File: src/rtl/aes_mixcol_engine.sv
// AES MixColumns / InvMixColumns engine.
// Accepts a 128-bit state, then transforms COLS_PER_CYCLE columns per clock in
// place. The finished state is held on out_data until the consumer takes it.

// One column of the transform. The forward and inverse paths share the xtime chain.
module aes_mixcol_col (
  input  logic        inv,
  input  logic [31:0] a,
  output logic [31:0] b
);
  function automatic logic [7:0] xt(input logic [7:0] v);
    return {v[6:0], 1'b0} ^ (v[7] ? 8'h1b : 8'h00);
  endfunction

  logic [7:0] x1 [4];
  logic [7:0] x2 [4];
  logic [7:0] x4 [4];
  logic [7:0] x8 [4];

  // Build the 1/2/4/8 multiples of each row byte, then combine them per row.
  // 9 = 8+1, 11 = 8+2+1, 13 = 8+4+1, 14 = 8+4+2.
  always_comb begin
    b = '0;
    for (int i = 0; i < 4; i++) begin
      x1[i] = a[31-8*i -: 8];
      x2[i] = xt(x1[i]);
      x4[i] = xt(x2[i]);
      x8[i] = xt(x4[i]);
    end
    for (int i = 0; i < 4; i++) begin
      if (inv)
        b[31-8*i -: 8] = (x8[i] ^ x4[i] ^ x2[i])
                       ^ (x8[(i+1)%4] ^ x2[(i+1)%4] ^ x1[(i+1)%4])
                       ^ (x8[(i+2)%4] ^ x4[(i+2)%4] ^ x1[(i+2)%4])
                       ^ (x8[(i+3)%4] ^ x1[(i+3)%4]);
      else
        b[31-8*i -: 8] = x2[i] ^ x2[(i+1)%4] ^ x1[(i+1)%4]
                       ^ x1[(i+2)%4] ^ x1[(i+3)%4];
    end
  end
endmodule

module aes_mixcol_engine #(
  parameter int COLS_PER_CYCLE = 1
) (
  input  logic         clk,
  input  logic         rst_n,
  input  logic         in_valid,
  output logic         in_ready,
  input  logic         in_inv,
  input  logic [127:0] in_data,
  output logic         out_valid,
  input  logic         out_ready,
  output logic [127:0] out_data
);
  localparam logic [1:0] IDLE = 2'd0;
  localparam logic [1:0] BUSY = 2'd1;
  localparam logic [1:0] DONE = 2'd2;

  // A step of 4 wraps to 0 in two bits; harmless, since BUSY is left on the first cycle.
  localparam logic [1:0] STEP = 2'(COLS_PER_CYCLE);
  localparam logic [1:0] LAST = 2'(4 - COLS_PER_CYCLE);

  if (COLS_PER_CYCLE != 1 && COLS_PER_CYCLE != 2 && COLS_PER_CYCLE != 4) begin : g_bad_cfg
    $fatal(1, "aes_mixcol_engine: COLS_PER_CYCLE must be 1, 2 or 4");
  end

  logic [1:0]        state;
  logic [1:0]        cnt;
  logic              mode;
  // Column c is stored at packed index 3-c, so that column 0 sits in bits [127:96].
  logic [3:0][31:0]  work;

  logic [COLS_PER_CYCLE-1:0][1:0]  idx;
  logic [COLS_PER_CYCLE-1:0][31:0] col_in;
  logic [COLS_PER_CYCLE-1:0][31:0] col_out;

  for (genvar j = 0; j < COLS_PER_CYCLE; j++) begin : g_col
    assign idx[j]    = 2'd3 - cnt - 2'(j);
    assign col_in[j] = work[idx[j]];
    aes_mixcol_col u_col (
      .inv (mode),
      .a   (col_in[j]),
      .b   (col_out[j])
    );
  end

  // Control FSM and in-place column write-back.
  always_ff @(posedge clk or negedge rst_n) begin
    if (!rst_n) begin
      state <= IDLE;
      cnt   <= 2'd0;
      mode  <= 1'b0;
      work  <= '0;
    end else begin
      case (state)
        IDLE: if (in_valid) begin
          work  <= in_data;
          mode  <= in_inv;
          cnt   <= 2'd0;
          state <= BUSY;
        end
        BUSY: begin
          for (int j = 0; j < COLS_PER_CYCLE; j++) work[idx[j]] <= col_out[j];
          cnt <= cnt + STEP;
          if (cnt == LAST) state <= DONE;
        end
        DONE: if (out_ready) state <= IDLE;
        default: state <= IDLE;
      endcase
    end
  end

  assign in_ready  = (state == IDLE);
  assign out_valid = (state == DONE);
  assign out_data  = work;
endmodule

File: config.mk
export PLATFORM = asap7
export DESIGN_NAME = aes_mixcol_engine
export DESIGN_NICKNAME = d
export VERILOG_FILES = /design/src/rtl/aes_mixcol_engine.sv
export SDC_FILE = /design/constraint.sdc
export NUM_CORES = 1
export LEC_CHECK = 0
export BUFFER_PORTS_ARGS = -buffer_cell BUFx2_ASAP7_75t_R
export CAP_MARGIN = 20
export CORE_MARGIN = 1.2
export CORE_UTILIZATION = 40
export CORNER = TC
export CTS_BUF_LIST = BUFx2_ASAP7_75t_R
export DETAILED_ROUTE_END_ITERATION = 10
export GPL_ROUTABILITY_DRIVEN = 1
export SYNTH_ARGS = -nofsm -noshare
export SYNTH_HDL_FRONTEND = slang
export SYNTH_SLANG_ARGS = --single-unit
File: constraint.sdc
# times in ps, capacitances in fF
create_clock -name clk -period 558 [get_ports clk]
set_input_delay 111.6 -clock clk [delete_from_list [all_inputs] [get_ports clk]]
set_output_delay 111.6 -clock clk [all_outputs]
set_load 2 [all_outputs]
==> results_dict.tcl, run 1 <==
set metrics [dict create \
    final.period_utilization_pct 93.4 \
    grt_setup_unrepaired "false" \
    hold_buffers 0 \
    synth.avg_cell_area_um2 0.145 \
    yosys_warnings 1 \
    die_x_um 23.4 \
    clockRootBuffer "BUFx2" \
    cts-htree-levels 4 \
    post_cts_resized 0 \
    r2r-end "out_data[108]" \
    yosys.area.top_type_share_pct 28.6 \
    final_antenna_net_count 0 \
    cts_setup_buffers 0 \
    finalNetCount 1710 \
    port_buffers 262 \
    hp-class "input pin to register" \
    synth_comb_area_leader "XOR/XNOR gates" \
    m2_length_um 1980 \
    ys_types 38 \
    tightestPinTransition_ps 170 \
    hold_end "mode" \
    layout-drive-gt1-share_pct 46.8 \
    final.min_clock_period_ps 521 \
    critical_path_class "register to register" \
    die_y_um 23.4 \
    cts_buffers 17 \
    first_pass_iters 6 \
    cp_max_fo 58 \
    status "finished, final reports clean" \
    syn2layout_area_growth_pct 15.7 \
    viasPerCell 7.78 \
    rr_startpoint "cnt[1]" \
    wl_m4_um 663 \
    gp_congestion 0.588 \
    synth-adder-area-share_pct 0 \
    finalSetupViolations 0 \
    yosysTopAreaCell "DFFASRHQNx1" \
    crit_required_ps 630 \
    slew_violations 0 \
    wl_per_cell_um 3.05 \
    finalSetupTns_ps 0 \
    synthXorXnorAreaFrac_pct 25.7 \
    holdPathStages 2 \
    grt_pass1_vias 12000 \
    clock_path_buffers 2 \
    synth_area_leaders "DFFASRHQNx1, XNOR2x2, AO221x1" \
    clkLatencyLatePin_ps 94 \
    cts.clk_slew.worst_paths_ps 41 \
    dp_hpwl_um 4040 \
    max_clock_freq_mhz 1920 \
    relSlewSlack_pct 46.9 \
    skew_ps 9.40 \
    netlist_instances 1213 \
    routed_wl_um 5320 \
    cts_tree "done" \
    fp.dieArea_um2 548 \
    wl_m3_um 2520 \
    antenna_cells 0 \
    drcViolationCount 0 \
    end_kind "register" \
    r2r_cells 10 \
    cts.sinks 133 \
    drv_cap 0 \
    start_util_pct 40.5 \
    arrival_ps 593 \
    yosysSeqAreaShare_pct 28.6 \
    finalHoldViolCount 0 \
    rows 77 \
    grt_first_pass_wirelength_um 7620 \
    grt_max_degree 61 \
    netlist_area_um2 176 \
    start_kind "register" \
    ys_ff_latch 133 \
    synth_compound_area_share_pct 24.1 \
    drtIter0Drc 478 \
    synth-simple-area-share_pct 14.4 \
    gr-total-overflow 0 \
    grt_use_total_pct 11.4 \
    design.portCount 263 \
    rrSetupSlack_ps 37 \
    vias 13600 \
    hold_start "in_inv" \
    core_area_um2 436 \
    fillers 2297 \
]
synth_stat cells:
master,count
INVx8,1
BUFx6f,3
AO221x2,2
AOI22x1,1
AOI211x1,17
OR2x2,9
INVx1,133
AO21x1,47
DFFASRHQNx1,133
AO221x1,90
AND2x4,5
BUFx12f,5
OAI22x1,1
AND3x1,14
NOR2x1,101
OA211x2,56
NAND2x1,74
AOI21x1,6
XNOR2x2,194
BUFx2,55
AO21x2,2
NOR2x2,16
XOR2x1,4
BUFx4f,3
OAI21x1,10
TIEHIx1,1
OA31x2,1
XOR2x2,32
OR3x1,8
BUFx3,7
OA21x2,32
AO32x1,24
AO211x2,28
XNOR2x1,48
NOR3x1,2
AO31x2,1
INVx2,1
AND2x2,46
kinds of logic after synthesis:
kind of cell | after synthesis
AO/OA/AOI/OAI | 318
XOR/XNOR | 278
buffers and inverters | 208
flip-flops | 133
other | 1
AND/OR/NAND/NOR | 275
critical path, cell delays in order (launching register included):
cell         delay [ps]
DFFASRHQNx1          76
BUFx6f               39
OA211x2              63
NOR2x2               32
XNOR2x2              57
XOR2x2               39
XNOR2x2              35
XNOR2x2              30
XNOR2x1              21
AO21x1               34
AO221x1              39
per-layer routing:
layer  part of all wire [%]  vias to the layer above  track usage [%]
M4                       12                      155             3.78
M5                      2.9                        0             2.66
M3                       47                     1119             22.5
M1                        -                     4633                -
M7                        0                        -                0
M6                        0                        0                0
M2                       37                     7663             26.6
worst max path at each step:
stage            from       endpoint  slack [ps]  cells past startpoint
6_report       cnt[1]  out_data[108]          37                     10
5_1_grt        cnt[1]  out_data[108]          37                     10
4_1_cts        cnt[1]  out_data[108]          51                     12
3_5_place_dp   cnt[1]  out_data[108]          61                     12
3_3_place_gp   cnt[1]  out_data[108]          64                     12
2_1_floorplan  cnt[1]   out_data[74]         116                     12
through the flow:
stage	hold slack (ps)	instances	util [%]	instance area (um^2)	worst slack, ps
finish	35.3	1744	46.9	204	36.7
global route	23.4	1744	46.9	204	37.4
CTS	27.9	1744	46.9	204	51.1
detailed placement	72.8	1712	46.3	202	60.9
global placement	71.6	1712	46.3	202	63.7
floorplan	65.9	1345	-	182	116
cells in the final DEF (no fill, tap or decap), types with 4 or more instances in the layout:
master / Yosys / final
BUFx6f: 3 / 9
OAI21x1: 10 / 10
AO32x1: 24 / 24
AND2x2: 46 / 46
NAND2x1: 74 / 74
AO211x2: 28 / 28
OA21x2: 32 / 32
AO21x1: 47 / 47
XNOR2x1: 48 / 48
AOI211x1: 17 / 17
BUFx3: 7 / 15
BUFx2: 55 / 279
OA211x2: 56 / 56
OR2x2: 9 / 9
DFFASRHQNx1: 133 / 133
TIEHIx1: 1 / 133
XOR2x2: 32 / 32
INVx2: 1 / 8
INVx1: 133 / 133
AOI21x1: 6 / 6
XNOR2x2: 194 / 194
NOR2x2: 16 / 16
XOR2x1: 4 / 4
AND2x4: 5 / 5
AO221x1: 90 / 90
OR3x1: 8 / 8
NOR2x1: 101 / 101
AND3x1: 14 / 14
area by class of cell:
cell class / count / area [um^2] / share of cell area (%)
Multi-Input combinational cell: 871 / 113 / 55.5
Tap cell: 154 / 4.49 / 2.20
Inverter: 135 / 6.02 / 2.95
Clock buffer: 18 / 1.31 / 0.643
Tie cell: 133 / 5.82 / 2.85
Clock inverter: 14 / 1.08 / 0.529
Sequential cell: 133 / 50.4 / 24.7
Timing Repair Buffer: 286 / 21.8 / 10.7
state kept, by name, summed over array words and instances (netlist names):
register / cells
mode: 1
out_data: 128
state: 2
cnt: 2
Power of run 1 is left out: the tool's default activity adds up to more than one toggle a clock period on the data nets, which glitch-free logic cannot reach.
==> run 2: changes to the inputs <==
--- a/config.mk
+++ b/config.mk
@@ -12,7 +12,9 @@
 export CORNER = TC
 export CTS_BUF_LIST = BUFx2_ASAP7_75t_R
 export DETAILED_ROUTE_END_ITERATION = 10
-export GPL_ROUTABILITY_DRIVEN = 1
+export GPL_ROUTABILITY_DRIVEN = 0
 export SYNTH_ARGS = -nofsm -noshare
 export SYNTH_HDL_FRONTEND = slang
+export SYNTH_HIERARCHICAL = 1
+export SYNTH_MINIMUM_KEEP_SIZE = 0
 export SYNTH_SLANG_ARGS = --single-unit
==> run 2 against run 1 <==
Compared with the run above: die area down 3.3%; clock skew up 1.0 ps; utilization up 0.29 points; synthesized cell count down 1.2%; critical endpoint is now out_data[84]; critical path type unchanged; hold slack worse by 7.5 ps; global-route usage up 0.47 points; sequential share of layout area up 1.0 points; via count down 1.8%; cell count down 1.5%.
==> results_dict.tcl, run 2 <==
set metrics [dict create \
    viasPerCell 7.76 \
    start_kind "register" \
    hold_buffers 0 \
    synth_most_common_cell "XNOR2x2" \
    clkLatencyLatePin_ps 92 \
    final.period_utilization_pct 95.9 \
    netlist_instances 1198 \
    tightestPinTransition_ps 256 \
    grt_use_total_pct 11.9 \
    die_y_um 23.0 \
    first_pass_iters 6 \
    cts_buffers 17 \
    routed_wl_um 5370 \
    largest_reg_flops 128 \
    antenna_cells 0 \
    yosysSeqAreaShare_pct 29.7 \
    synth_flop_cell "DFFASRHQNx1" \
    gr-total-overflow 0 \
    grt_max_degree 63 \
    async_reset_ff_share_pct 100 \
    use_m3_pct 23.7 \
    synth_area_leaders "DFFASRHQNx1, XNOR2x2, AO21x1" \
    final_antenna_net_count 0 \
    wl_per_cell_um 3.13 \
    drv_cap 0 \
    end_kind "register" \
    post_cts_resized 0 \
    grt_first_pass_wirelength_um 7570 \
    utilization_pct 47.2 \
    grt_use_m2_pct 27.0 \
    port_buffers 262 \
    critical_path_class "register to register" \
    final_cell_mix "BUFx2, XNOR2x2, AO21x1" \
    cts_setup_buffers 0 \
    rrSetupSlack_ps 23 \
    cts_tree "done" \
    ys_ff_latch 133 \
    slew_violations 0 \
    start_util_pct 40.9 \
    finalNetCount 1688 \
    synth.avg_cell_area_um2 0.142 \
    grt_pass1_vias 11400 \
    finalSetupTns_ps 0 \
    design.portCount 263 \
    synth_top_cells_by_count "XNOR2x2, AO21x1, INVx1, DFFASRHQNx1, NOR2x1" \
    layout_commonest_cell "BUFx2" \
    layout-drive-gt1-share_pct 41.4 \
    syn2layout_area_growth_pct 15.3 \
    netlist_area_um2 170 \
    hp-class "input pin to asynchronous set/reset pin" \
    crit_required_ps 639 \
    max_clock_freq_mhz 1870 \
    status "finished, final reports clean" \
    grt_setup_unrepaired "false" \
    yosys_warnings 33 \
    clock_path_buffers 2 \
    drcViolationCount 0 \
    cts.sinks 133 \
    ys_types 30 \
    cts.clk_slew.worst_paths_ps 39 \
    grt-busiest-layer "M2" \
    yosysTopAreaCell "DFFASRHQNx1" \
    core_area_um2 416 \
    grt_use_m4_pct 4.42 \
    rows 75 \
    final.min_clock_period_ps 535 \
    yosys.area.top_type_share_pct 29.7 \
    vias 13300 \
    relSlewSlack_pct 20.1 \
    clockRootBuffer "BUFx2" \
    drtIter0Drc 339 \
    skew_ps 10.4 \
    finalSetupViolations 0 \
    die_x_um 23.0 \
    fp.dieArea_um2 530 \
    dp_hpwl_um 4140 \
    cp_max_fo 40 \
    finalHoldViolCount 0 \
    arrival_ps 616 \
    cts-htree-levels 4 \
]
run 2: cell count changes in the layout (fill, tap and decap cells not counted), moves of 29 or more:
cell,change
AO21x1,+106
AND2x2,-45
NAND2x1,-36
AO32x1,+35
OA21x2,-30
NOR2x1,+29
run 2: final timing paths:
path | from | endpoint | cells past startpoint
min in group clk | in_data[47] | out_data[47] | 2
max in group asynchronous | rst_n | out_data[86] | 2
worst min-delay path | rst_n | out_data[112] | 1
worst min register to register | out_data[29] | out_data[29] | 1
worst max-delay path | cnt[0] | out_data[84] | 13
worst max register to register | cnt[0] | out_data[84] | 13
run 2: routing by layer:
metal,routed length [um],vias up
M1,-,4487
M2,1900,7452
M3,2560,1228
M4,724,160
M5,183,0
M6,0,0
M7,0,-
run 2: cell families after synthesis:
kind of cell / after synthesis / share of synthesized area [%]
AO/OA/AOI/OAI: 329 / 21.1
XOR/XNOR: 317 / 30.4
buffers and inverters: 238 / 9.38
AND/OR/NAND/NOR: 180 / 9.44
flip-flops: 133 / 29.7
other: 1 / 0.0257
run 2: critical path, stage by stage, from the launching register on:
cell and delay [ps]:
DFFASRHQNx1 75, BUFx6f 35, NAND2x1 26, OA211x2 32, AO21x1 36, BUFx3 37, XNOR2x2 55, XOR2x2 41
XNOR2x2 36, XNOR2x1 23, XNOR2x1 24, AO21x2 30, AO32x1 33, AO21x1 24
run 2: through the flow:
stage                     hold WS (ps)  std cells  setup slack [ps]  area, um^2
after global placement            56.9       1686              39.9         194
after detailed placement          57.4       1686              39.8         194
after CTS                         30.6       1718              27.9         196
after floorplan                   55.2       1330              71.7         176
after global routing              21.6       1718              14.7         196
final                             27.8       1718              23.1         196
run 2: area by class of cell:
cell class              count  area [um^2]
flip-flops and latches    133         50.4
clock buffers              17         1.24
inverters                 140         6.17
multi-input cells         826          104
clock inverters            15         1.09
tie cells                 133         5.82
well taps                 150         4.37
repair buffers            304         23.3
fillers                  2169          220
Power of run 2 is left out for the same reason.
==> run 3: changes to the inputs <==
--- a/config.mk
+++ b/config.mk
@@ -5,6 +5,7 @@
 export SDC_FILE = /design/constraint.sdc
 export NUM_CORES = 1
 export LEC_CHECK = 0
+export ABC_AREA = 1
 export BUFFER_PORTS_ARGS = -buffer_cell BUFx2_ASAP7_75t_R
 export CAP_MARGIN = 20
 export CORE_MARGIN = 1.2
==> run 3 against run 2 <==
Compared with the run above: global-route usage decreased by 0.78 points; clock-buffer cell count unchanged; sequential share of layout area decreased by 8.5 points; register-to-register slack got worse by 16 ps; die area increased by 45%; critical path type unchanged; largest cell class unchanged.
==> results_dict.tcl, run 3 <==
set metrics [dict create \
    port_buffers 262 \
    clock_path_buffers 2 \
    async_reset_ff_share_pct 100 \
    crit_chain "BUFx3 > NOR2x2 > BUFx10 > BUFx12f > AOI22x1 > NAND2x2 > XOR2x2 > XOR2x2 > XOR2x2 > XOR2x2 > XOR2x1 > AND2x2 > OAI21x1 > NAND3x1 > NOR2x1 > NOR2x1 > NAND2x2" \
    synthXorXnorAreaFrac_pct 19.7 \
    routed_wl_um 7110 \
    wl_per_cell_um 2.79 \
    hp-class "input pin to asynchronous set/reset pin" \
    finalNetCount 2431 \
    crit_start "cnt[0]" \
    cpLargestDelayFamily "XOR/XNOR gates" \
    first_pass_iters 4 \
    final.min_clock_period_ps 551 \
    grt_first_pass_wirelength_um 10200 \
    yosysSeqAreaShare_pct 19.6 \
    synth_compound_area_share_pct 9.82 \
    wl_m3_um 3470 \
    hold_slack_ps 25.8 \
    hold_buffers 0 \
    largest_reg_flops 128 \
    cpMaxStageDelayCell "DFFASRHQNx1" \
    synth-simple-area-share_pct 40.4 \
    layout_commonest_cell "NOR2x1" \
    skew_ps 9.97 \
    arrival_ps 631 \
    finalSetupTns_ps 0 \
    crit_required_ps 638 \
    r2r_cells 17 \
    finalSetupViolations 0 \
    grt_setup_unrepaired "false" \
    grt_pass1_vias 16100 \
    rows 93 \
    drcViolationCount 0 \
    ys_ff_latch 133 \
    viasPerCell 6.97 \
    slew_violations 0 \
    fp.dieArea_um2 769 \
    regArea_um2 50.4 \
    yosysTopAreaCell "DFFASRHQNx1" \
    cts_buffers 17 \
    rrSetupSlack_ps 7 \
    synth_top_cells_by_count "NOR2x1, XOR2x2, INVx1, DFFASRHQNx1, NAND2x1" \
    synth.avg_cell_area_um2 0.138 \
    dp_hpwl_um 5590 \
    synth-adder-area-share_pct 0 \
    final_cell_mix "NOR2x1, BUFx2, XOR2x2" \
    layout-drive-gt1-share_pct 45.5 \
    cts_tree "done" \
    cts.clk_slew.worst_paths_ps 42 \
    drv_cap 0 \
    grt_use_total_pct 11.1 \
    critical_path_depth 17 \
    finalHoldViolCount 0 \
    final.period_utilization_pct 98.8 \
    ys_types 36 \
    cpPeakStageDelay_ps 71 \
    pre_cts_slack_ps 11.6 \
    gr-total-overflow 0 \
    synth_area_leaders "DFFASRHQNx1, XOR2x2, NOR2x1" \
    clockRootBuffer "BUFx2" \
    netlist_instances 1863 \
    cts-htree-levels 4 \
    start_kind "register" \
    clkLatencyLatePin_ps 101 \
    fillers 3307 \
    critical_path_class "register to register" \
    final_antenna_net_count 0 \
    core_area_um2 635 \
    wl_m4_um 679 \
    synth_comb_area_leader "simple AND/OR/NAND/NOR gates" \
    crit_end "out_data[124]" \
    antenna_cells 0 \
    drtIter0Drc 263 \
    syn2layout_area_growth_pct 14.1 \
    rr_startpoint "cnt[0]" \
    r2r-end "out_data[124]" \
    cpMostUsedCell "XOR2x2" \
    status "finished, final reports clean" \
    cp_max_fo 25 \
    critPathBufInv 3 \
    cts.sinks 133 \
    multiInputGateArea_um2 180 \
    m2_length_um 2730 \
    grt_max_degree 64 \
    max_clock_freq_mhz 1810 \
    synth_flop_cell "DFFASRHQNx1" \
    finalWorstSetupSlack_ps 6.72 \
    design.portCount 263 \
    yosys.area.top_type_share_pct 19.6 \
    end_kind "register" \
    die_x_um 27.7 \
    placed_area_um2 289 \
    tightestPinTransition_ps 240 \
    netlist_area_um2 257 \
    die_y_um 27.7 \
    vias 17700 \
    synth_most_common_cell "NOR2x1" \
    final_area_um2 293 \
    yosys_warnings 33 \
    start_util_pct 40.4 \
    relSlewSlack_pct 25.1 \
]
==> run 3: changes by cell type in the layout (fill, tap and decap cells not counted), sizes merged, moves of 59 or more <==
cell and delta:
NOR2 +236, XNOR2 -217, XOR2 +213, NAND3 +195, NAND2 +164, AO21 -136
INV +134, BUF +108, AO221 -64, OAI21 +62, AO32 -60, AOI22 +59
==> run 3: kinds of logic (layout without fill, tap and decap cells) <==
group / Yosys count / count (layout)
AO/OA/AOI/OAI: 204 / 204
XOR/XNOR: 313 / 313
buffers and inverters: 402 / 718
flip-flops: 133 / 133
other: 1 / 133
AND/OR/NAND/NOR: 810 / 810
==> run 3: worst min-delay path by stage <==
stage | end | slack [ps] | cells past startpoint
detailed placement | out_data[17] | 72 | 3
CTS | out_data[62] | 21 | 1
floorplan | mode | 69 | 2
global route | mode | 14 | 2
global placement | out_data[18] | 73 | 3
finish | out_data[96] | 26 | 1
==> run 3: stage by stage <==
stage          instances  utilization (%)
6_report            2544             46.1
5_1_grt             2544             46.1
4_1_cts             2533             45.9
3_5_place_dp        2501             45.6
3_3_place_gp        2501             45.6
2_1_floorplan       1995                -
==> run 3: what timing repair did <==
item	4_1_cts	5_1_grt
gates resized for setup	0	5
setup buffers	0	11
setup endpoints to repair	0	46
==> run 3: worst register-to-register path, stage by stage (launching register included) <==
cell and delay [ps]:
DFFASRHQNx1 71, BUFx3 29, NOR2x2 16, BUFx10 32
BUFx12f 52, AOI22x1 19, NAND2x2 17, XOR2x2 44
XOR2x2 34, XOR2x2 35, XOR2x2 28, XOR2x1 27
AND2x2 22, OAI21x1 35, NAND3x1 21, NOR2x1 19
NOR2x1 18, NAND2x2 15
==> run 3: area by class of cell <==
type,instances,area share (%)
Multi-Input combinational cell,1327,61.3
Sequential cell,133,17.2
Timing Repair Buffer,412,11.8
Inverter,274,4.60
Tap cell,233,2.32
Tie cell,133,1.99
Clock buffer,17,0.423
Clock inverter,15,0.383
==> run 3: layer usage <==
metal  track usage (%)  vias to the layer above  share of wire (%)
M7                   0                        -                  0
M6                   0                        0                  0
M5                2.35                        0                3.1
M4                3.18                      202                9.6
M3                22.4                     1065                 49
M2                26.0                    10100                 38
M1                   -                     6373                  -
Power of run 3 is left out for the same reason.
